File: config.mk
export PLATFORM = ihp-sg13g2
export DESIGN_NAME = inst_encoder_loader
export DESIGN_NICKNAME = d
export VERILOG_FILES = /design/src/rtl/inst_encoder_loader_pkg.sv /design/src/rtl/inst_encoder_loader_pack.sv /design/src/rtl/inst_encoder_loader.sv
export SDC_FILE = /design/constraint.sdc
export NUM_CORES = 1
export LEC_CHECK = 0
export ABC_AREA = 0
export BUFFER_PORTS_ARGS = -buffer_cell sg13g2_buf_2
export CAP_MARGIN = 20
export CORE_MARGIN = 20
export CORE_UTILIZATION = 57
export DETAILED_ROUTE_END_ITERATION = 8
export GPL_TIMING_DRIVEN = 0
export PLACE_DENSITY = 0.88
export SYNTH_ARGS = -nofsm -noshare
export SYNTH_HDL_FRONTEND = slang
export SYNTH_HIERARCHICAL = 1
export SYNTH_SLANG_ARGS = --single-unit
export TNS_END_PERCENT = 30
File: constraint.sdc
create_clock -name clk -period 2.86 [get_ports clk]
set_input_delay 0.286 -clock clk [delete_from_list [all_inputs] [get_ports clk]]
set_output_delay 0.286 -clock clk [all_outputs]
set_load 0.02 [all_outputs]
File: src/rtl/inst_encoder_loader_pkg.sv
// Shared encoder/decoder definitions: format codes, opcodes, helpers.
// IMM_RANGE_CHECK_EN enables immediate range checking in the loader.
package inst_encoder_loader_pkg;

  typedef enum logic [2:0] {
    FMT_R   = 3'd0,
    FMT_I   = 3'd1,
    FMT_ISH = 3'd2,
    FMT_S   = 3'd3,
    FMT_B   = 3'd4,
    FMT_U   = 3'd5,
    FMT_J   = 3'd6
  } fmt_e;

  localparam logic [6:0] OP_LUI    = 7'h37;
  localparam logic [6:0] OP_AUIPC  = 7'h17;
  localparam logic [6:0] OP_JAL    = 7'h6F;
  localparam logic [6:0] OP_JALR   = 7'h67;
  localparam logic [6:0] OP_BRANCH = 7'h63;
  localparam logic [6:0] OP_LOAD   = 7'h03;
  localparam logic [6:0] OP_STORE  = 7'h23;
  localparam logic [6:0] OP_IMM    = 7'h13;
  localparam logic [6:0] OP_REG    = 7'h33;

  typedef enum logic [1:0] {
    ST_IDLE = 2'd0,
    ST_RUN  = 2'd1,
    ST_DONE = 2'd2
  } state_e;

  // True when v is a sign-extended n-bit value.
  function automatic logic fits_s(input logic [31:0] v,
                                  input int unsigned n);
    logic ok;
    ok = 1'b1;
    for (int i = 0; i < 32; i++)
      if (i >= int'(n) && v[i] != v[n-1]) ok = 1'b0;
    return ok;
  endfunction

endpackage

File: src/rtl/inst_encoder_loader_pack.sv
// Combinational RV32I field packer: decoded fields -> instruction word.
// IMM_RANGE_CHECK_EN adds an immediate range-check output.
module inst_pack
  import inst_encoder_loader_pkg::*;
(
  input  logic [2:0]  fmt,
  input  logic [6:0]  opcode,
  input  logic [2:0]  funct3,
  input  logic [6:0]  funct7,
  input  logic [4:0]  rd,
  input  logic [4:0]  rs1,
  input  logic [4:0]  rs2,
  input  logic [31:0] imm,
  output logic [31:0] word
`ifdef IMM_RANGE_CHECK_EN
  ,
  output logic        imm_ok
`endif
);

  always_comb begin
    word = {funct7, rs2, rs1, funct3, rd, opcode};
    case (fmt)
      FMT_I:
        word = {imm[11:0], rs1, funct3, rd, opcode};
      FMT_ISH:
        word = {funct7, imm[4:0], rs1, funct3, rd, opcode};
      FMT_S:
        word = {imm[11:5], rs2, rs1, funct3,
                imm[4:0], opcode};
      FMT_B:
        word = {imm[12], imm[10:5], rs2, rs1, funct3,
                imm[4:1], imm[11], opcode};
      FMT_U:
        word = {imm[31:12], rd, opcode};
      FMT_J:
        word = {imm[20], imm[10:1], imm[11],
                imm[19:12], rd, opcode};
      default: ;
    endcase
  end

`ifdef IMM_RANGE_CHECK_EN
  always_comb begin
    imm_ok = 1'b1;
    case (fmt)
      FMT_I, FMT_S: imm_ok = fits_s(imm, 12);
      FMT_ISH:      imm_ok = ~|imm[31:5];
      FMT_B:        imm_ok = fits_s(imm, 13) & ~imm[0];
      FMT_J:        imm_ok = fits_s(imm, 21) & ~imm[0];
      FMT_U:        imm_ok = ~|imm[11:0];
      default: ;
    endcase
  end
`endif

endmodule

File: src/rtl/inst_encoder_loader.sv
// Streams packed RV32I words into instruction memory at consecutive addresses.
// IMM_RANGE_CHECK_EN drops out-of-range bundles and flags imm_err.
module inst_encoder_loader
  import inst_encoder_loader_pkg::*;
#(
  parameter int ADDR_W = 8,
  parameter int DEPTH  = 256
) (
  input  logic              clk,
  input  logic              rst,
  input  logic              start,
  input  logic [ADDR_W-1:0] start_addr,
  input  logic              in_valid,
  output logic              in_ready,
  input  logic [2:0]        in_fmt,
  input  logic [6:0]        in_opcode,
  input  logic [2:0]        in_funct3,
  input  logic [6:0]        in_funct7,
  input  logic [4:0]        in_rd,
  input  logic [4:0]        in_rs1,
  input  logic [4:0]        in_rs2,
  input  logic [31:0]       in_imm,
  output logic              mem_we,
  input  logic              mem_ready,
  output logic [ADDR_W-1:0] mem_addr,
  output logic [31:0]       mem_wdata,
  output logic              busy,
  output logic              done,
  output logic              imm_err
);

  localparam int CNT_W = $clog2(DEPTH + 1);
  localparam logic [ADDR_W-1:0] ADDR_TOP = '1;
  localparam logic [CNT_W-1:0]  CNT_LAST = CNT_W'(DEPTH - 1);

  state_e            state_q, state_d;
  logic [ADDR_W-1:0] addr_q, addr_d;
  logic [CNT_W-1:0]  cnt_q, cnt_d;
  logic              we_q, we_d;
  logic [31:0]       wdata_q, wdata_d;
  logic              done_q, done_d;
  logic [31:0]       word;
  logic              imm_ok;
  logic              last_held, last_pending;
  logic              wr_fire, accept;

  inst_pack u_pack (
    .fmt    (in_fmt),
    .opcode (in_opcode),
    .funct3 (in_funct3),
    .funct7 (in_funct7),
    .rd     (in_rd),
    .rs1    (in_rs1),
    .rs2    (in_rs2),
    .imm    (in_imm),
    .word   (word)
`ifdef IMM_RANGE_CHECK_EN
    ,
    .imm_ok (imm_ok)
`endif
  );

`ifndef IMM_RANGE_CHECK_EN
  assign imm_ok = 1'b1;
`endif

  // The held word is final if it fills DEPTH or sits at the top address.
  assign last_held    = (cnt_q == CNT_LAST) || (addr_q == ADDR_TOP);
  assign last_pending = we_q && last_held;
  assign wr_fire      = we_q && mem_ready;
  assign in_ready     = (state_q == ST_RUN) &&
                        (!we_q || mem_ready) && !last_pending;
  assign accept       = in_valid && in_ready;

  always_comb begin
    state_d = state_q;
    addr_d  = addr_q;
    cnt_d   = cnt_q;
    we_d    = we_q;
    wdata_d = wdata_q;
    done_d  = done_q;
    if (start) begin
      state_d = ST_RUN;
      addr_d  = start_addr;
      cnt_d   = '0;
      we_d    = 1'b0;
      wdata_d = '0;
      done_d  = 1'b0;
    end else begin
      if (wr_fire) begin
        we_d  = 1'b0;
        cnt_d = cnt_q + CNT_W'(1);
        if (addr_q != ADDR_TOP)
          addr_d = addr_q + ADDR_W'(1);
        if (last_held) begin
          state_d = ST_DONE;
          done_d  = 1'b1;
        end
      end
      if (accept && imm_ok) begin
        we_d    = 1'b1;
        wdata_d = word;
      end
    end
  end

  always_ff @(posedge clk or posedge rst) begin
    if (rst) begin
      state_q <= ST_IDLE;
      addr_q  <= '0;
      cnt_q   <= '0;
      we_q    <= 1'b0;
      wdata_q <= '0;
      done_q  <= 1'b0;
    end else begin
      state_q <= state_d;
      addr_q  <= addr_d;
      cnt_q   <= cnt_d;
      we_q    <= we_d;
      wdata_q <= wdata_d;
      done_q  <= done_d;
    end
  end

`ifdef IMM_RANGE_CHECK_EN
  logic err_q, err_d;

  always_comb begin
    err_d = err_q;
    if (start)
      err_d = 1'b0;
    else if (accept && !imm_ok)
      err_d = 1'b1;
  end

  always_ff @(posedge clk or posedge rst) begin
    if (rst) err_q <= 1'b0;
    else     err_q <= err_d;
  end

  assign imm_err = err_q;
`else
  assign imm_err = 1'b0;
`endif

  assign mem_we    = we_q;
  assign mem_addr  = addr_q;
  assign mem_wdata = wdata_q;
  assign busy      = (state_q == ST_RUN);
  assign done      = done_q;

endmodule

File: ihp-sg13g2_excerpts/config.mk
# Excerpt of ihp-sg13g2/config.mk
# The design's config.mk overrides what is set with ?=.
export DONT_USE_CELLS += \
sg13g2_lgcp_1 \
sg13g2_sighold \
sg13g2_slgcp_1 \
sg13g2_dfrbp_2
export MIN_ROUTING_LAYER    ?= Metal2
export MAX_ROUTING_LAYER    ?= Metal5
File: ihp-sg13g2_excerpts/tech.lef
# Excerpt of ihp-sg13g2/lef/sg13g2_tech.lef
LAYER Metal2
  TYPE ROUTING ;
  DIRECTION VERTICAL ;
  PITCH 0.48 ;
  WIDTH 0.20 ;
END Metal2
LAYER Metal3
  TYPE ROUTING ;
  DIRECTION HORIZONTAL ;
  PITCH 0.42 ;
  WIDTH 0.20 ;
END Metal3
LAYER Metal4
  TYPE ROUTING ;
  DIRECTION VERTICAL ;
  PITCH 0.48 ;
  WIDTH 0.20 ;
END Metal4
LAYER Metal5
  TYPE ROUTING ;
  DIRECTION HORIZONTAL ;
  PITCH 0.42 ;
  WIDTH 0.20 ;
END Metal5
# Excerpt of ihp-sg13g2/lef/sg13g2_stdcell.lef
SITE CoreSite
  CLASS CORE ;
  SIZE 0.48 BY 3.78 ;
END CoreSite
File: ihp-sg13g2_excerpts/setRC.tcl
# Excerpt of ihp-sg13g2/setRC.tcl
# Resistance in kohm and capacitance in pF, per um of wire. Final timing uses extracted values instead.
set_layer_rc -layer Metal2 -resistance 2.53519E-03 -capacitance 1.69121E-04
set_layer_rc -layer Metal3 -resistance 1.54329E-03 -capacitance 1.82832E-04
set_layer_rc -layer Metal4 -resistance 6.31424E-04 -capacitance 1.66454E-04
set_layer_rc -layer Metal5 -resistance 6.84051E-04 -capacitance 8.57431E-05
set_wire_rc -signal -resistance 2.07259E-03 -capacitance 1.73072E-04
set_wire_rc -clock -resistance 2.48603E-03 -capacitance 1.44812E-04
File: ihp-sg13g2_excerpts/cells.lib
/* An excerpt, not the whole library; the values are those that the flow read. Cells: for some kinds
   of gate, the type with the most total area after synthesis (run 1). Some cells of the worst setup
   path after layout (run 1) are included. Delay tables are given for some arcs of that path. Other
   cells, attributes and tables are omitted. */
/* ihp-sg13g2/lib/sg13g2_stdcell_typ_1p20V_25C.lib */
library (sg13g2_stdcell_typ_1p20V_25C) {
  delay_model : table_lookup;
  capacitive_load_unit (1,pf);
  leakage_power_unit : "1pW";
  time_unit : "1ns";
  voltage_unit : "1V";
  nom_temperature : 25;
  nom_voltage : 1.2;
  operating_conditions (sg13g2_stdcell_typ_1p20V_25C) {
    process : 1;
    temperature : 25;
    voltage : 1.2;
  }
  lu_table_template (TIMING_DELAY_7x7ds1) {
    variable_1 : input_net_transition;
    variable_2 : total_output_net_capacitance;
  }
  cell (sg13g2_buf_16) {
    area : 45.36;
    cell_leakage_power : 1385.39;
    pin (X) {
      direction : "output";
      function : "A";
    }
    pin (A) {
      direction : "input";
      capacitance : 0.0170499;
    }
  }
  cell (sg13g2_dfrbpq_1) {
    area : 48.9888;
    cell_leakage_power : 510.516;
    pin (Q) {
      direction : "output";
      function : "IQ";
      timing () {
        related_pin : "CLK";
        timing_sense : non_unate;
        timing_type : rising_edge;
        cell_rise (TIMING_DELAY_7x7ds1) {
          index_1 ("0.0186, 0.0966, 0.174, 0.3294, 0.6408, 1.263, 2.5074");
          index_2 ("0.001, 0.0234, 0.039, 0.0648, 0.108, 0.18, 0.3");
          values ( \
            "0.156312, 0.221556, 0.264872, 0.336742, 0.456284, 0.655461, 0.98727", \
            "0.193883, 0.259702, 0.303134, 0.374646, 0.494267, 0.693571, 1.02603", \
            "0.219552, 0.28525, 0.328671, 0.400172, 0.519756, 0.718981, 1.05283", \
            "0.258003, 0.323679, 0.367198, 0.438686, 0.558207, 0.75734, 1.0894", \
            "0.313349, 0.378983, 0.422406, 0.494019, 0.613563, 0.812697, 1.14462", \
            "0.389671, 0.455303, 0.498808, 0.570266, 0.689911, 0.889149, 1.22102", \
            "0.492522, 0.55849, 0.601935, 0.673454, 0.793027, 0.992345, 1.32417" \
          );
        }
      }
    }
    pin (CLK) {
      direction : "input";
      capacitance : 0.00276968;
    }
    pin (D) {
      direction : "input";
      capacitance : 0.00141962;
    }
    pin (RESET_B) {
      direction : "input";
      capacitance : 0.00508666;
    }
    ff (IQ,IQN) {
      clear : "RESET_B'";
      clocked_on : "CLK";
      next_state : "D";
    }
  }
  cell (sg13g2_mux2_1) {
    area : 18.144;
    cell_leakage_power : 246.339;
    pin (X) {
      direction : "output";
      function : "(!S*A0)+(S*A1)";
    }
    pin (A0) {
      direction : "input";
      capacitance : 0.00278055;
    }
    pin (A1) {
      direction : "input";
      capacitance : 0.00288461;
    }
    pin (S) {
      direction : "input";
      capacitance : 0.00505031;
    }
  }
  cell (sg13g2_nand4_1) {
    area : 10.8864;
    pin (Y) {
      direction : "output";
      function : "!(A*B*C*D)";
      timing () {
        related_pin : "D";
        timing_sense : negative_unate;
        timing_type : combinational;
        cell_fall (TIMING_DELAY_7x7ds1) {
          index_1 ("0.0186, 0.0966, 0.174, 0.3294, 0.6408, 1.263, 2.5074");
          index_2 ("0.001, 0.0234, 0.039, 0.0648, 0.108, 0.18, 0.3");
          values ( \
            "0.0829563, 0.26089, 0.383439, 0.585524, 0.924268, 1.4886, 2.429", \
            "0.108794, 0.289985, 0.412895, 0.615797, 0.954387, 1.51909, 2.45905", \
            "0.1265, 0.313436, 0.436884, 0.639755, 0.978807, 1.54337, 2.48389", \
            "0.15249, 0.354015, 0.480567, 0.684932, 1.02435, 1.58912, 2.53059", \
            "0.187634, 0.422377, 0.557601, 0.77073, 1.11463, 1.68012, 2.62139", \
            "0.228723, 0.531543, 0.685669, 0.918641, 1.28188, 1.86062, 2.80524", \
            "0.284925, 0.693449, 0.885356, 1.15815, 1.56272, 2.18255, 3.1595" \
          );
        }
      }
    }
    pin (A) {
      direction : "input";
      capacitance : 0.00287103;
    }
    pin (B) {
      direction : "input";
      capacitance : 0.00301034;
    }
    pin (C) {
      direction : "input";
      capacitance : 0.00302907;
    }
    pin (D) {
      direction : "input";
      capacitance : 0.00299934;
    }
  }
  cell (sg13g2_nor2b_1) {
    area : 9.072;
    cell_leakage_power : 130.258;
    pin (Y) {
      direction : "output";
      function : "!(A+!B_N)";
    }
    pin (A) {
      direction : "input";
      capacitance : 0.00292348;
    }
    pin (B_N) {
      direction : "input";
      capacitance : 0.00226593;
    }
  }
  cell (sg13g2_o21ai_1) {
    area : 9.072;
    cell_leakage_power : 126.64;
    pin (Y) {
      direction : "output";
      function : "!((A1+A2)*B1)";
    }
    pin (A1) {
      direction : "input";
      capacitance : 0.00337155;
    }
    pin (A2) {
      direction : "input";
      capacitance : 0.0033406;
    }
    pin (B1) {
      direction : "input";
      capacitance : 0.00320963;
    }
  }
}
Yosys cells after proc, flatten, opt, wreduce, memory -nomap -nowiden
Index checks and enable logic that the tools add are counted.
{ "totals": {"elab_cells": 51, "regBits": 53, "in_bits": 80, "out_inout_bits": 45} }
{ "classes": {"mux": 17, "reduce_logical": 16, "eq_ne": 10, "addsub": 2} }
{ "op_table": {"columns": ["cell", "count"], "rows": [
  ["$pmux W32 S6", 1],
  ["$mux W32", 2],
  ["$mux W8", 3],
  ["$mux W9", 2],
  ["$add A9 B1 Y9 const B", 1],
  ["$eq A3 B3 Y1 const B", 3],
  ["$eq A9 B8 Y1 const B", 1],
  ["$add A8 B1 Y8 const B", 1],
  ["$eq A8 B8 Y1 const B", 1],
  ["$ne A8 B8 Y1 const B", 1],
  ["$reduce_bool A2 Y1", 4],
  ["$eq A3 B2 Y1 const B", 2],
  ["$mux W1", 6],
  ["$mux W2", 3],
  ["$logic_and A1 B1 Y1", 5],
  ["$reduce_and A2 Y1", 2],
  ["$eq A3 B1 Y1 const B", 1],
  ["$reduce_bool A3 Y1", 1],
  ["$eq A2 B1 Y1 const B", 1],
  ["$logic_not A1 Y1", 2],
  ["$logic_or A1 B1 Y1", 2]
]} }

Longest topological paths before layout
Gate-level depths: netlist (run 1).
{ "depth": {"depth_word": 8, "ltp_mapped": 8, "mapped_depth_nobuf": 6} }

Hierarchy
Netlist (run 1), hierarchy kept.
{ "by_module_without_submodules": {"columns": ["mod", "instances", "area_each_um2", "cells_each", "seq_area_each_um2"], "rows": [
  ["inst_encoder_loader", 1, 4784.5, 248, 2547.4],
  ["inst_pack", 1, 1614.8, 149, 0.0]
]} }

Worst setup path after synthesis (run 1)
No wires, ideal clock.
{ "synth_path": {"path_type": "reg2reg", "startpoint": "reg addr_q[5] (netlist: mem_addr[5])", "endpoint": "reg wdata_q[10] (netlist: mem_wdata[10])", "stages_incl_launch_ff": 8, "arrival_time_ps": 1248, "path_slack_ps": 1490, "t_required_ps": 2738, "synth_period_minus_slack_ps": 1370, "n_path_buf": 2, "setup_ps": 122, "path_cell_list": "dfrbpq_1 > and4_1 > nand4_1 > and4_1 > a22oi_1 > buf_8 > buf_16 > mux2_1"} }
{ "synth_between": {"elab_chain_cells": 7} }
{ "synth_lines": {"columns": ["item", "line_no", "source"], "rows": [
  ["from (decl)", "inst_encoder_loader.sv:37", "logic [ADDR_W-1:0] addr_q, addr_d;"],
  ["from (signal assigned)", "inst_encoder_loader.sv:117", "addr_q <= addr_d;"],
  ["$eq A8 B8 Y1", "inst_encoder_loader.sv:68", "assign last_held = (cnt_q == CNT_LAST) || (addr_q == ADDR_TOP);"],
  ["$logic_or A1 B1 Y1", "inst_encoder_loader.sv:68", null],
  ["$logic_and A1 B1 Y1", "inst_encoder_loader.sv:69", "assign last_pending = we_q && last_held;"],
  ["$logic_not A1 Y1", "inst_encoder_loader.sv:72", "(!we_q || mem_ready) && !last_pending;"],
  ["$logic_and A1 B1 Y1", "inst_encoder_loader.sv:72", null],
  ["$logic_and A1 B1 Y1", "inst_encoder_loader.sv:73", "assign accept = in_valid && in_ready;"],
  ["$reduce_bool A2 Y1 (no line)", null, null],
  ["to (signal assigned)", "inst_encoder_loader.sv:120", "wdata_q <= wdata_d;"],
  ["to (decl)", "inst_encoder_loader.sv:40", "logic [31:0] wdata_q, wdata_d;"]
]} }
No other way between the ends.
A chain may end at the register's enable or synchronous reset.

Worst setup path in the final report (run 1)
{ "layout_path": {"startpoint": "reg addr_q[5] (netlist: mem_addr[5])", "endpoint": "reg wdata_q[23] (netlist: mem_wdata[23])"} }
Same word-level chain as after synthesis.

Use of the excerpt's cells after synthesis (run 1)
{ "synth_cell_usage": {"columns": ["cell_type", "count", "area_um2"], "rows": [
  ["dfrbpq_1", 52, 2547.4],
  ["mux2_1", 48, 870.9],
  ["nor2b_1", 79, 716.7],
  ["o21ai_1", 33, 299.4],
  ["buf_16", 5, 226.8],
  ["nand4_1", 6, 65.3],
  ["other types (24)", 174, 1672.8],
  ["all cells", 397, 6399.4]
]} }

Cell delays on the worst setup path of the routed design (run 1)
With extracted wires. A load is pins plus wire; the timer also models wire resistance, so a delay can differ from the table's value at that load.
{ "layout_launch": {"path_type": "reg2reg", "launch_clock_arrival_ns": 0.2279} }
{ "layout_arcs": {"columns": ["cell_type", "pins", "edges", "input_wire_delay_ns", "input_transition_ns", "output_load_pF", "cell_delay_ns"], "rows": [
  ["dfrbpq_1", "CLK to Q", "rise to rise", 0.0000, 0.0492, 0.0192, 0.2241],
  ["and4_1", "C to X", "rise to rise", 0.0004, 0.0857, 0.0133, 0.2058],
  ["nand4_1", "D to Y", "rise to fall", 0.0001, 0.0768, 0.0185, 0.2431],
  ["and4_1", "C to X", "fall to fall", 0.0001, 0.2356, 0.0046, 0.1639],
  ["a22oi_1", "A2 to Y", "fall to rise", 0.0000, 0.0330, 0.0128, 0.1358],
  ["buf_8", "A to X", "rise to rise", 0.0002, 0.1411, 0.0770, 0.1383],
  ["buf_16", "A to X", "rise to rise", 0.0003, 0.0537, 0.0195, 0.0766],
  ["buf_1", "A to X", "rise to rise", 0.0001, 0.0205, 0.0647, 0.2304],
  ["mux2_1", "S to X", "rise to fall", 0.0018, 0.2674, 0.0038, 0.2199]
]} }
{ "layout_path_end": {"arrival_time_ns": 1.8687, "t_required_ns": 2.9763, "path_slack_ns": 1.1076} }

==> metrics list, run 1 <==
- Hold violation count in the final report: 0
* Critical setup path kind: flop to flop
- Worst Setup Slack post-DPL: 1120 ps
- Setup repair after global routing left no endpoint under its margin.
- The flow ran to the end, and the final reports show no timing, DRC or antenna violations.
- Switching power total: 338 µW
- For this design, the CTS-stage hold fixing added 0 buffers.
- For this run, the share of the core covered by cells in the final layout is 0.727.
- Netlist area before placement: 6400 µm²
- Final clock period utilization by the worst path: 0.613
* Most frequent cells after synthesis: 79 x nor2b_1, 52 x dfrbpq_1, 48 x mux2_1, 33 x o21ai_1, 25 x nor2_1
- The number of setup buffers added after CTS is 0.
* Int Pwr: 1.36 mW
* Standard-cell rows: 27
- nor2b_1 is the most common cell in the netlist.
- By area the synthesized netlist is led by dfrbpq_1 40%, mux2_1 14%, nor2b_1 11%.
* Warning count from the yosys run: 4
- CTS tree: built
- Power spread over the standard cell area amounts to 216 nW/µm².
* Starting density of the core: 0.594
* Grt ovf: 0
* Number of buffers added by the clock tree synthesis step: 9
- After routing the design area is 7830 µm².
- Clk slew on worst S/H paths: 50 ps
* Final Critical Period: 1750 ps
- The design received a total of 0 well taps at floorplan.
- STA classifies the critical path endpoint as a flop.
- Worst-case vdd ir drop: 0.00254 V
- Mapped Cells: 397
- Antenna violations before repair: 0
- In the global route stage, overall resource usage came out at 0.0927.
- The number of antenna diodes in the final layout is 0.
* Hold WS: 216 ps
- X dimension of the die: 146 µm
* Final sum of negative setup slack: 0 ps
* Count of cells resized by post-cts repair: 0
- Once layout is complete, the cells apart from fillers number 558.
- Setup slack on the critical path of the routed design comes to 1110 ps.
- Count of nets left with antenna violations after detail routing: 0
* Area of all sequential standard cells: 2550 µm²
- Of the total power, the share spent switching nets is 0.199.
- Net Count, Synth: 477
* Routability congestion estimate from global placement: 0.578
* Skew-Pair Late Insertion Delay: 230 ps
- Measured slew at the worst slew-check pin: 267 ps
- Max Buffers Root-to-Sink: 2
* Die outline area: 21,300 µm²
- The filler cells instantiated in the layout total 512.
- Summed over all cells, the static leakage comes to 238 nW.
- For this run, the post-layout net count is 636.
* Number of ports placed on the die boundary: 125
- Routed WL per cell: 26.2 µm
* Maximum level of the CTS H-tree: 3
- The synthesized netlist contains 30 unique library cells.
- The number of max-slew violations in the final report is 0.
* DRC violation count after routing: 0
- Multi-input gate area in the final layout: 3270 µm²
- Clock Sink Count: 52
* Via count of the first global-routing pass: 3,287
- Detailed placement ended at an HPWL of 12.3 mm.
- Before antenna repair, the detailed router went through 4 iterations.
- Wire length of the first global-routing pass: 22.2 mm
- Core outline area: 10,800 µm²
* Setup violation total in the final timing report: 0
* Iteration-0 DRC Markers: 172
- Overall die height: 146 µm
- The placed instances occupy a cell area of 7680 µm².
- Data arrival time at the worst-slack endpoint: 1870 ps
- Number of max-fanout violations in the final report: 0
* Maximum clock rate: 571 MHz
* Peak fanout along the critical path: 8
* Portion of total power attributed to combinational logic: 0.212
* Number of port buffers: 114
- Between clock sinks in the finished design, the worst skew comes to 3.85 ps.
- Share of the yosys chip area belonging to registers: 0.398
* CTS root buf: buf_4
- Yosys reg bits: 52
* Placed cells: 545
* Mapped Avg Cell Area: 16.1 µm²
* Critical Path RT: 2980 ps
* Most area-hungry cell type in the Yosys netlist: dfrbpq_1
- Largest net degree at the start of global routing: 9
- Total wirelength of the detailed-routed design: 14.6 mm
- Number of max-capacitance violations reported: 0
* Total vias in the final route: 3,247
* Leading register cell type out of synthesis: dfrbpq_1
- Vias/cell: 5.82
* Power Total: 1.70 mW
* Tightest Hold Check Type: input port to flop
* Fraction of final layout cells sized beyond drive strength 1: 0.254
* Clk network pwr share: 0.161
- Area growth from synthesis to layout: 22.4%
- Headroom to the max-slew limit came out at 0.893.
- Sequential group share of total power: 0.627
- The worst setup path is launched from a flop.
* Area fraction of the dominant cell type after synthesis: 0.398
-- final cells by class --
type | count | share of cell area
Multi-Input combinational cell | 300 | 0.418
Sequential cell | 52 | 0.325
Timing Repair Buffer | 148 | 0.164
Buffer | 36 | 0.0676
Clock buffer | 9 | 0.0167
Inverter | 8 | 0.00556
Clock inverter | 4 | 0.00278
Tie cell | 1 | 0.000927
-- path summary, 6_finish.rpt --
check,startpoint,endpoint,slack (ps),cells after the start
max,mem_addr[5],mem_wdata[23],1110,8
min,start_addr[5],mem_addr[5],220,3
max reg2reg,mem_addr[5],mem_wdata[23],1110,8
min reg2reg,state_q[0],state_q[0],310,1
max in group asynchronous,rst,mem_wdata[2],1830,6
min in group asynchronous,rst,mem_wdata[9],410,3
-- power groups by stage --
stage | clock network [mW] | logic (mW) | registers, mW
floorplan | 0 | 0.204 | 1.10
global placement | 0 | 0.337 | 1.08
detailed placement | 0 | 0.359 | 1.08
CTS | 0.280 | 0.360 | 1.06
global route | 0.306 | 0.385 | 1.06
finish | 0.273 | 0.359 | 1.06
-- state kept, by name, indices dropped and copies added (netlist names) --
register and count:
cnt_q 9, mem_wdata 32, mem_addr 8, mem_we 1, state_q 2
-- cell families (layout without fill, tap and decap cells) --
logic type / after synthesis / after routing / share of synthesized area
buffers and inverters: 44 / 205 / 0.0896
XOR/XNOR: 17 / 17 / 0.0386
AO/OA/AOI/OAI: 72 / 72 / 0.113
AND/OR/NAND/NOR: 163 / 163 / 0.224
other: 1 / 1 / 0.00113
multiplexers: 48 / 48 / 0.136
flip-flops: 52 / 52 / 0.398
-- routing by layer --
| metal | track usage | wire length (µm) | up-vias |
|---|---|---|---|
| Metal1 | - | - | 1684 |
| Metal2 | 0.250 | 8000 | 1458 |
| Metal3 | 0.134 | 6040 | 105 |
| Metal4 | 0.00195 | 600 | 0 |
| Metal5 | 0 | 0 | - |
-- cell usage in the layout, fill, tap and decap left out, drive strengths merged, types with 12 or more instances in the layout --
cell type	instances
inv	12
mux2	48
nor2	25
nor2b	81
o21ai	33
xor2	13
nand2	25
a21oi	24
dfrbpq	52
buf	193
-- critical path: stages, from the launching register on --
cell	delay [ps]
dfrbpq_1	220
and4_1	210
nand4_1	240
and4_1	160
a22oi_1	140
buf_8	140
buf_16	80
buf_1	230
mux2_1	220
(Power assumes the default switching activity.)
==> inputs of run 2 (changes only) <==
CORE_UTILIZATION = 48   (was 57)
PLACE_DENSITY = 0.79   (was 0.88)
clock period = 1.6 ns   (was 2.86 ns; I/O delays follow)
==> run 2 against run 1 <==
Compared with the run above: global-route usage shrank 1.2 points; clock-buffer cell count is the same; flip-flop and latch count is the same; combinational power grew 77%; die area grew 13%; critical path depth is the same; sequential power grew 79%.
==> metrics list, run 2 (synthesized netlist as in run 1, its figures left out) <==
- Status: complete, no violations
* Tapcells inserted: 0 (unchanged)
* Routability congestion estimate from global placement: 0.558 (-3.4%)
- The number of sinks on the clock net was 52 (unchanged).
- Grt ovf: 0 (unchanged)
- The remaining number of nets flagged by the antenna check after routing is 0 (unchanged).
* Worst reg2reg endpoint: mem_wdata[16]
* Maximum level of the CTS H-tree: 3 (unchanged)
* Number of slew-limit violations in the final report: 0 (unchanged)
* Wire length on Metal2: 7.59 mm (-5.2%)
- Commonest cells after routing, fill and taps aside: 120 x buf_2, 79 x nor2b_1, 55 x buf_1
- The pin count of the biggest net entering global routing was 9 (unchanged).
- The final period demand of the worst path was 1510 ps (-246 ps).
- The cell row count came to 29 (+7.4%).
- Core outline area: 12,600 µm² (+17%)
* Metal4 wirelength from detailed routing: 488 µm (-19%)
* Post-route non-filler standard cell count: 561 (+0.54%)
- Final clock period utilization by the worst path: 0.942 (+0.329)
- The first-pass detailed-route iteration total came to 4 (unchanged).
- Most common library cell in the layout ignoring fill and taps: buf_2
- The count of maximum capacitance violations is 0 (unchanged).
* Critical setup path kind: flop to flop
- Number of ports placed on the die boundary: 125 (unchanged)
* Starting density of the core: 0.507 (-0.0870)
- The worst-margin pin slew was 236 ps (-31.2 ps).
- Hold violation count in the final report: 0 (unchanged)
- The ratio of cells with drive above 1 in the final layout was 0.258 (+0.00399).
* Critical path startpoint category: flop
* Sequential group share of total power: 0.627 (about the same)
- Critical Path RT: 1720 ps (-1260 ps)
- X dimension of the die: 155 µm (+6.5%)
- Fraction of power spent switching nets: 0.198 (-0.00106)
* Peak fanout along the critical path: 8 (unchanged)
* Tightest Hold Check Type: input port to flop
- Static leakage: 347 nW (+46%)
- Hold WS: 86.6 ps (-129 ps)
- Clk slew on worst S/H paths: 50 ps (about the same)
- CTS tree: built
* Skew-Pair Late Insertion Delay: 230 ps (about the same)
* Total wirelength of the detailed-routed design: 14.4 mm (-1.5%)
- P per Cell Area: 385 nW/µm² (+78%)
* Overall die height: 155 µm (+6.5%)
- Fill cells: 671 (+31%)
- The number of cells traversed by the worst register-to-register path is 8 (unchanged).
- The peak clock frequency supported by timing came to 664 MHz (+16%).
- The final setup skew was 4.70 ps (+0.855 ps).
- Number of buffers added by the clock tree synthesis step: 9 (unchanged)
- CTS root buf: buf_4
- Via count of the first global-routing pass: 3,306 (+0.58%)
- The floorplan die area came to 24,200 µm² (+13%).
- The worst register-to-register path begins at mem_addr[5].
- The relative slew slack is 0.906 (+0.0124).
- DRC violation count after routing: 0 (unchanged)
- The cts-stage hold buffer count was 0 (unchanged).
- Data arrival time at the worst-slack endpoint: 1620 ps (-250 ps)
- Antenna violations before repair: 0 (unchanged)
- The net switching component of the power is 601 µW (+78%).
- The final number of setup-violating endpoints was 0 (unchanged).
- Total vias in the final route: 3,204 (-1.3%)
- From synthesis to final layout, the design area changed by 22.9%.
* Portion of total power attributed to combinational logic: 0.210 (-0.002)
- The global routing usage summed across all routing layers came to 0.0802 (-0.0125).
- The average wire length per cell after detail routing was 25.7 µm (-2.1%).
* Worst-case vdd ir drop: 0.00382 V (+51%)
- The global-route wire length before repair came to 21.7 mm (-2.4%).
* Number of diodes: 0 (unchanged)
- DR WL Metal3: 6.32 mm (+4.8%)
* Hold-critical path endpoint: mem_addr[0]
- Worst Hold Depth: 3 (unchanged)
- The reg2reg setup slack was 90 ps (-1010 ps).
- The worst-case clock buffer depth is 2 (unchanged).
- Flip-flop count of the largest register, all copies and words added: 32 (unchanged)
- The final-stage net count came to 639 (+0.47%).
- The max-fanout violation count was 0 (unchanged).
- Hold path start: start_addr[0]
* Placed cells: 546 (+0.18%)
- Number of port buffers: 114 (unchanged)
- The proportion of power drawn by the clock network was 0.162 (about the same).
- The DRC marker count from the first detailed-route iteration was 146 (-15%).
* Vias/cell: 5.71 (-1.9%)
- Int Pwr: 2.43 mW (+79%)
- The post-DP HPWL was 12.1 mm (-2.0%).
- STA classifies the critical path endpoint as a flop.
[run 2: cell count changes in the layout (fill, tap and decap cells not counted)]
cell | previous run | this run
buf_4 | 12 | 13
buf_2 | 118 | 120
[run 2: worst max path at each step]
stage	from	end
5_1_grt	mem_addr[5]	mem_wdata[16]
6_report	mem_addr[5]	mem_wdata[16]
4_1_cts	mem_addr[5]	mem_wdata[22]
3_5_place_dp	mem_addr[5]	mem_wdata[22]
3_3_place_gp	rst	mem_wdata[6]
2_1_floorplan	mem_addr[5]	mem_wdata[10]
[run 2: final cells by class]
cell class / count / area [µm²] / area share
Multi-Input combinational cell: 300 / 3270 / 0.416
Inverter: 8 / 43.5 / 0.00554
Clock inverter: 4 / 21.8 / 0.00277
Sequential cell: 52 / 2550 / 0.324
Tie cell: 1 / 7.26 / 0.000923
Clock buffer: 9 / 131 / 0.0166
Timing Repair Buffer: 151 / 1310 / 0.167
Buffer: 36 / 530 / 0.0674
[run 2: timing repair]
item | CTS | global route
endpoints found under the hold margin | 0 | 0
gates resized for setup | 3 | 1
pin swaps | 1 | 1
endpoints found under the setup margin | 24 | 23
setup buffers | 1 | 1
[run 2: through the flow]
stage | cell area [µm²] | TNS [ps] | util | total power [mW] | setup WS [ps]
global placement | 7430 | -2680 | 0.589 | 2.53 | -63.0
detailed placement | 7690 | -2980 | 0.609 | 2.56 | -155
global route | 7870 | -0.677 | 0.623 | 3.14 | -0.677
CTS | 7850 | 0 | 0.622 | 3.04 | 57.7
floorplan | 6400 | 0 | - | 2.33 | 230
finish | 7870 | 0 | 0.623 | 3.03 | 93.4
[run 2: layer usage]
metal	vias up	global-route usage	share of wire
Metal1	1691	-	-
Metal2	1423	0.203	0.53
Metal3	86	0.127	0.44
Metal4	4	0	0.034
Metal5	-	0	0.00062
[run 2: power by group through the flow]
| stage | clock [mW] | combinational [mW] | sequential [mW] |
|---|---|---|---|
| 2_1_floorplan | 0 | 0.364 | 1.97 |
| 3_3_place_gp | 0 | 0.603 | 1.93 |
| 4_1_cts | 0.501 | 0.642 | 1.90 |
| 5_1_grt | 0.540 | 0.689 | 1.91 |
| 3_5_place_dp | 0 | 0.639 | 1.92 |
| 6_report | 0.492 | 0.637 | 1.90 |
[run 2: worst max-delay path, stage by stage, from the launching register on]
cell	delay, ps
dfrbpq_1	220
and4_1	210
nand4_1	150
and4_1	140
a22oi_1	130
buf_8	140
buf_16	80
buf_2	140
mux2_1	180
==> inputs of run 3 (changes only) <==
RECOVER_POWER = 25   (was default)
==> run 3 against run 2 <==
Compared with the run above: flip-flop and latch count unchanged; critical path depth unchanged; power decreased by 0.11%; setup slack about the same; via count decreased by 0.37%; non-clock buffer count unchanged; clock-buffer cell count unchanged; combinational power about the same; clock power about the same; die area unchanged; register-to-register slack about the same; largest cell class unchanged; largest power group unchanged.
==> metrics list, run 3 (synthesized netlist as in run 1, its figures left out) <==
* Status: complete, no violations
* Chain of cells forming the critical path: and4_1 > nand4_1 > and4_1 > a22oi_1 > buf_8 > buf_16 > buf_2 > mux2_1
- The number of failing hold endpoints at the final stage is 0 (unchanged).
- The number of buffers inserted by port buffering came to 114 (unchanged).
* Data arrival time at the worst-slack endpoint: 1620 ps (about the same)
* Number of diodes: 0 (unchanged)
* Peak fanout along the critical path: 8 (unchanged)
- Most used cell, CP: and4_1
- Critical path startpoint category: flop
* Number of ports placed on the die boundary: 125 (unchanged)
- Vias/cell: 5.69 (-0.37%)
- Endpoint class of the critical path: flop
- The detailed-route via count is 3,192 (-0.37%).
- Sequential group share of total power: 0.628 (about the same)
- Worst reg2reg endpoint: mem_wdata[16]
- Fraction of power spent switching nets: 0.199 (+0.000216)
* Area growth from synthesis to layout: 22.7%
* R2R cell count: 8 (unchanged)
- The worst setup slack after layout was 93.9 ps (+0.499 ps).
* Critical Path RT: 1720 ps (about the same)
- Core outline area: 12,600 µm² (unchanged)
- The clock latency on the worst-skew pair is 230 ps (about the same).
- The highest ir drop seen on vdd is 0.00382 V (about the same).
- The global routing usage summed across all routing layers came to 0.0802 (unchanged).
* X dimension of the die: 155 µm (unchanged)
- Fin util: 0.622 (-0.00115)
- Number of max-fanout violations in the final report: 0 (unchanged)
- Commonest cells after routing, fill and taps aside: 112 x buf_2, 79 x nor2b_1, 63 x buf_1
- Grt ovf: 0 (unchanged)
- Via count of the first global-routing pass: 3,306 (unchanged)
* Crit-path slowest cell: dfrbpq_1
* Post-cts hold buffer count: 0 (unchanged)
- Largest net degree at the start of global routing: 9 (unchanged)
- Worst Setup Slack post-DPL: -155 ps (unchanged)
* Fin Clk Skew: 4.79 ps (+0.0817 ps)
* Setup violation total in the final timing report: 0 (unchanged)
* DR pass1 iterations: 4 (unchanged)
* Static leakage: 347 nW (about the same)
- The logic gate share of total power came to 0.209 (about the same).
* Wire length on Metal2: 7.63 mm (+0.50%)
* Flip-flop count of the largest register, all copies and words added: 32 (unchanged)
- Total wirelength of the detailed-routed design: 14.4 mm (about the same)
- Most common library cell in the layout ignoring fill and taps: buf_2
- The global-route wire length before repair is 21.7 mm (unchanged).
- Measured slew at the worst slew-check pin: 243 ps (+6.69 ps)
- Final sum of negative setup slack: 0 ps (unchanged)
- Maximum level of the CTS H-tree: 3 (unchanged)
* Count of nets left with antenna violations after detail routing: 0 (unchanged)
- Metal4 wirelength from detailed routing: 433 µm (-11%)
* Worst Hold Depth: 3 (unchanged)
- The worst register-to-register path begins at mem_addr[5].
- The worst-case clock buffer depth is 2 (unchanged).
* DRC violation count after routing: 0 (unchanged)
- The last weighted congestion value of the routability-driven placer is 0.558 (unchanged).
* Power Total: 3.03 mW (-0.11%)
* Final clock period utilization by the worst path: 0.941 (about the same)
- The number of inserted filler cells in the final layout came to 673 (+0.30%).
- Reg2reg setup slack: 90 ps (about the same)
* Placed cells: 546 (unchanged)
* Overall die height: 155 µm (unchanged)
* CTS tree: built
- The number of max-slew violations in the final report is 0 (unchanged).
- The number of buffer and inverter instances along the worst setup path was 3 (unchanged).
* Iteration-0 DRC Markers: 154 (+5.5%)
- Tightest Hold Check Type: input port to flop
* Clock Sink Count: 52 (unchanged)
- Multi-input gate area in the final layout: 3270 µm² (unchanged)
- The internal power of the cells came to 2.42 mW (-0.14%).
- The number of buffers created by CTS came to 9 (unchanged).
- The peak clock frequency supported by timing was 664 MHz (about the same).
- The relative slew slack was 0.903 (-0.00267).
- The ratio of cells with drive above 1 in the final layout is 0.244 (-0.0143).
- Critical setup path kind: flop to flop
- Clock tree synthesis selected as its root buffer the cell buf_4.
- In this design, the largest share of critical-path delay is due to simple AND/OR/NAND/NOR gates.
- Area of all sequential standard cells: 2550 µm² (unchanged)
- The floorplan die area was 24,200 µm² (unchanged).
- The Metal3 routed wirelength came to 6.35 mm (+0.35%).
* Standard-cell rows: 29 (unchanged)
- Clk slew on worst S/H paths: 50 ps (about the same)
- The average wire length per cell after detail routing is 25.7 µm (about the same).
- Fin nets: 639 (unchanged)
- Final Critical Period: 1510 ps (-0.499 ps)
- The filler-free cell count of the finished design was 561 (unchanged).
- P per Cell Area: 385 nW/µm² (about the same)
* HPWL reported at the end of detailed placement: 12.1 mm (unchanged)
- The count of maximum capacitance violations is 0 (unchanged).
- Hold path start: start_addr[0]
- The initial antenna violation count came to 0 (unchanged).
- Worst path max stage delay: 220 ps (about the same)
- Tapcells inserted: 0 (unchanged)
- The proportion of power drawn by the clock network is 0.163 (about the same).
* Hold-critical path endpoint: mem_addr[0]
* Switching power total: 601 µW (about the same)
* Starting density of the core: 0.507 (unchanged)
[run 3: changes by cell type in the layout (fill, tap and decap cells not counted)]
| cell | delta |
|---|---|
| buf_1 | +8 |
| buf_2 | -8 |
[run 3: cell type report]
| class | instances | share of cell area |
|---|---|---|
| clock buffer | 9 | 0.0166 |
| tie | 1 | 0.000924 |
| timing repair buffer | 151 | 0.165 |
| clock inverter | 4 | 0.00277 |
| sequential | 52 | 0.324 |
| buffer | 36 | 0.0675 |
| multi-input combinational | 300 | 0.417 |
| inverter | 8 | 0.00555 |
[run 3: how the worst max path moves through the flow]
stage	startpoint	end	slack [ps]	cells after the start
2_1_floorplan	mem_addr[5]	mem_wdata[10]	230	7
3_5_place_dp	mem_addr[5]	mem_wdata[22]	-150	8
5_1_grt	mem_addr[5]	mem_wdata[16]	-0.7	8
6_report	mem_addr[5]	mem_wdata[16]	90	8
3_3_place_gp	rst	mem_wdata[6]	-60	2
4_1_cts	mem_addr[5]	mem_wdata[22]	60	8
[run 3: what timing repair did]
item | 4_1_cts | 5_1_grt
pin swaps | 1 | 1
setup endpoints to repair | 24 | 23
hold endpoints to repair | 0 | 0
resized for setup | 3 | 1
setup buffers | 1 | 1
[run 3: stage by stage]
step / hold slack [ps] / area (µm²)
finish: 86.7 / 7850
global route: 71.9 / 7850
CTS: 80.6 / 7850
detailed placement: 307 / 7690
global placement: 294 / 7430
floorplan: 259 / 6400
[run 3: routing by layer]
metal	track usage	share of wire
Metal5	0	0
Metal4	0	0.030
Metal3	0.127	0.44
Metal2	0.203	0.53
[run 3: worst register-to-register path, stage delays in order, from the launching register on]
cell	delay, ps
dfrbpq_1	220
and4_1	210
nand4_1	150
and4_1	140
a22oi_1	130
buf_8	140
buf_16	80
buf_2	140
mux2_1	190
[run 3: power by group through the flow]
| stage | logic, mW | registers, mW | clock network (mW) |
|---|---|---|---|
| final | 0.634 | 1.90 | 0.492 |
| after global routing | 0.686 | 1.91 | 0.540 |
| after CTS | 0.642 | 1.90 | 0.501 |
| after detailed placement | 0.639 | 1.92 | 0 |
| after global placement | 0.603 | 1.93 | 0 |
| after floorplan | 0.364 | 1.97 | 0 |
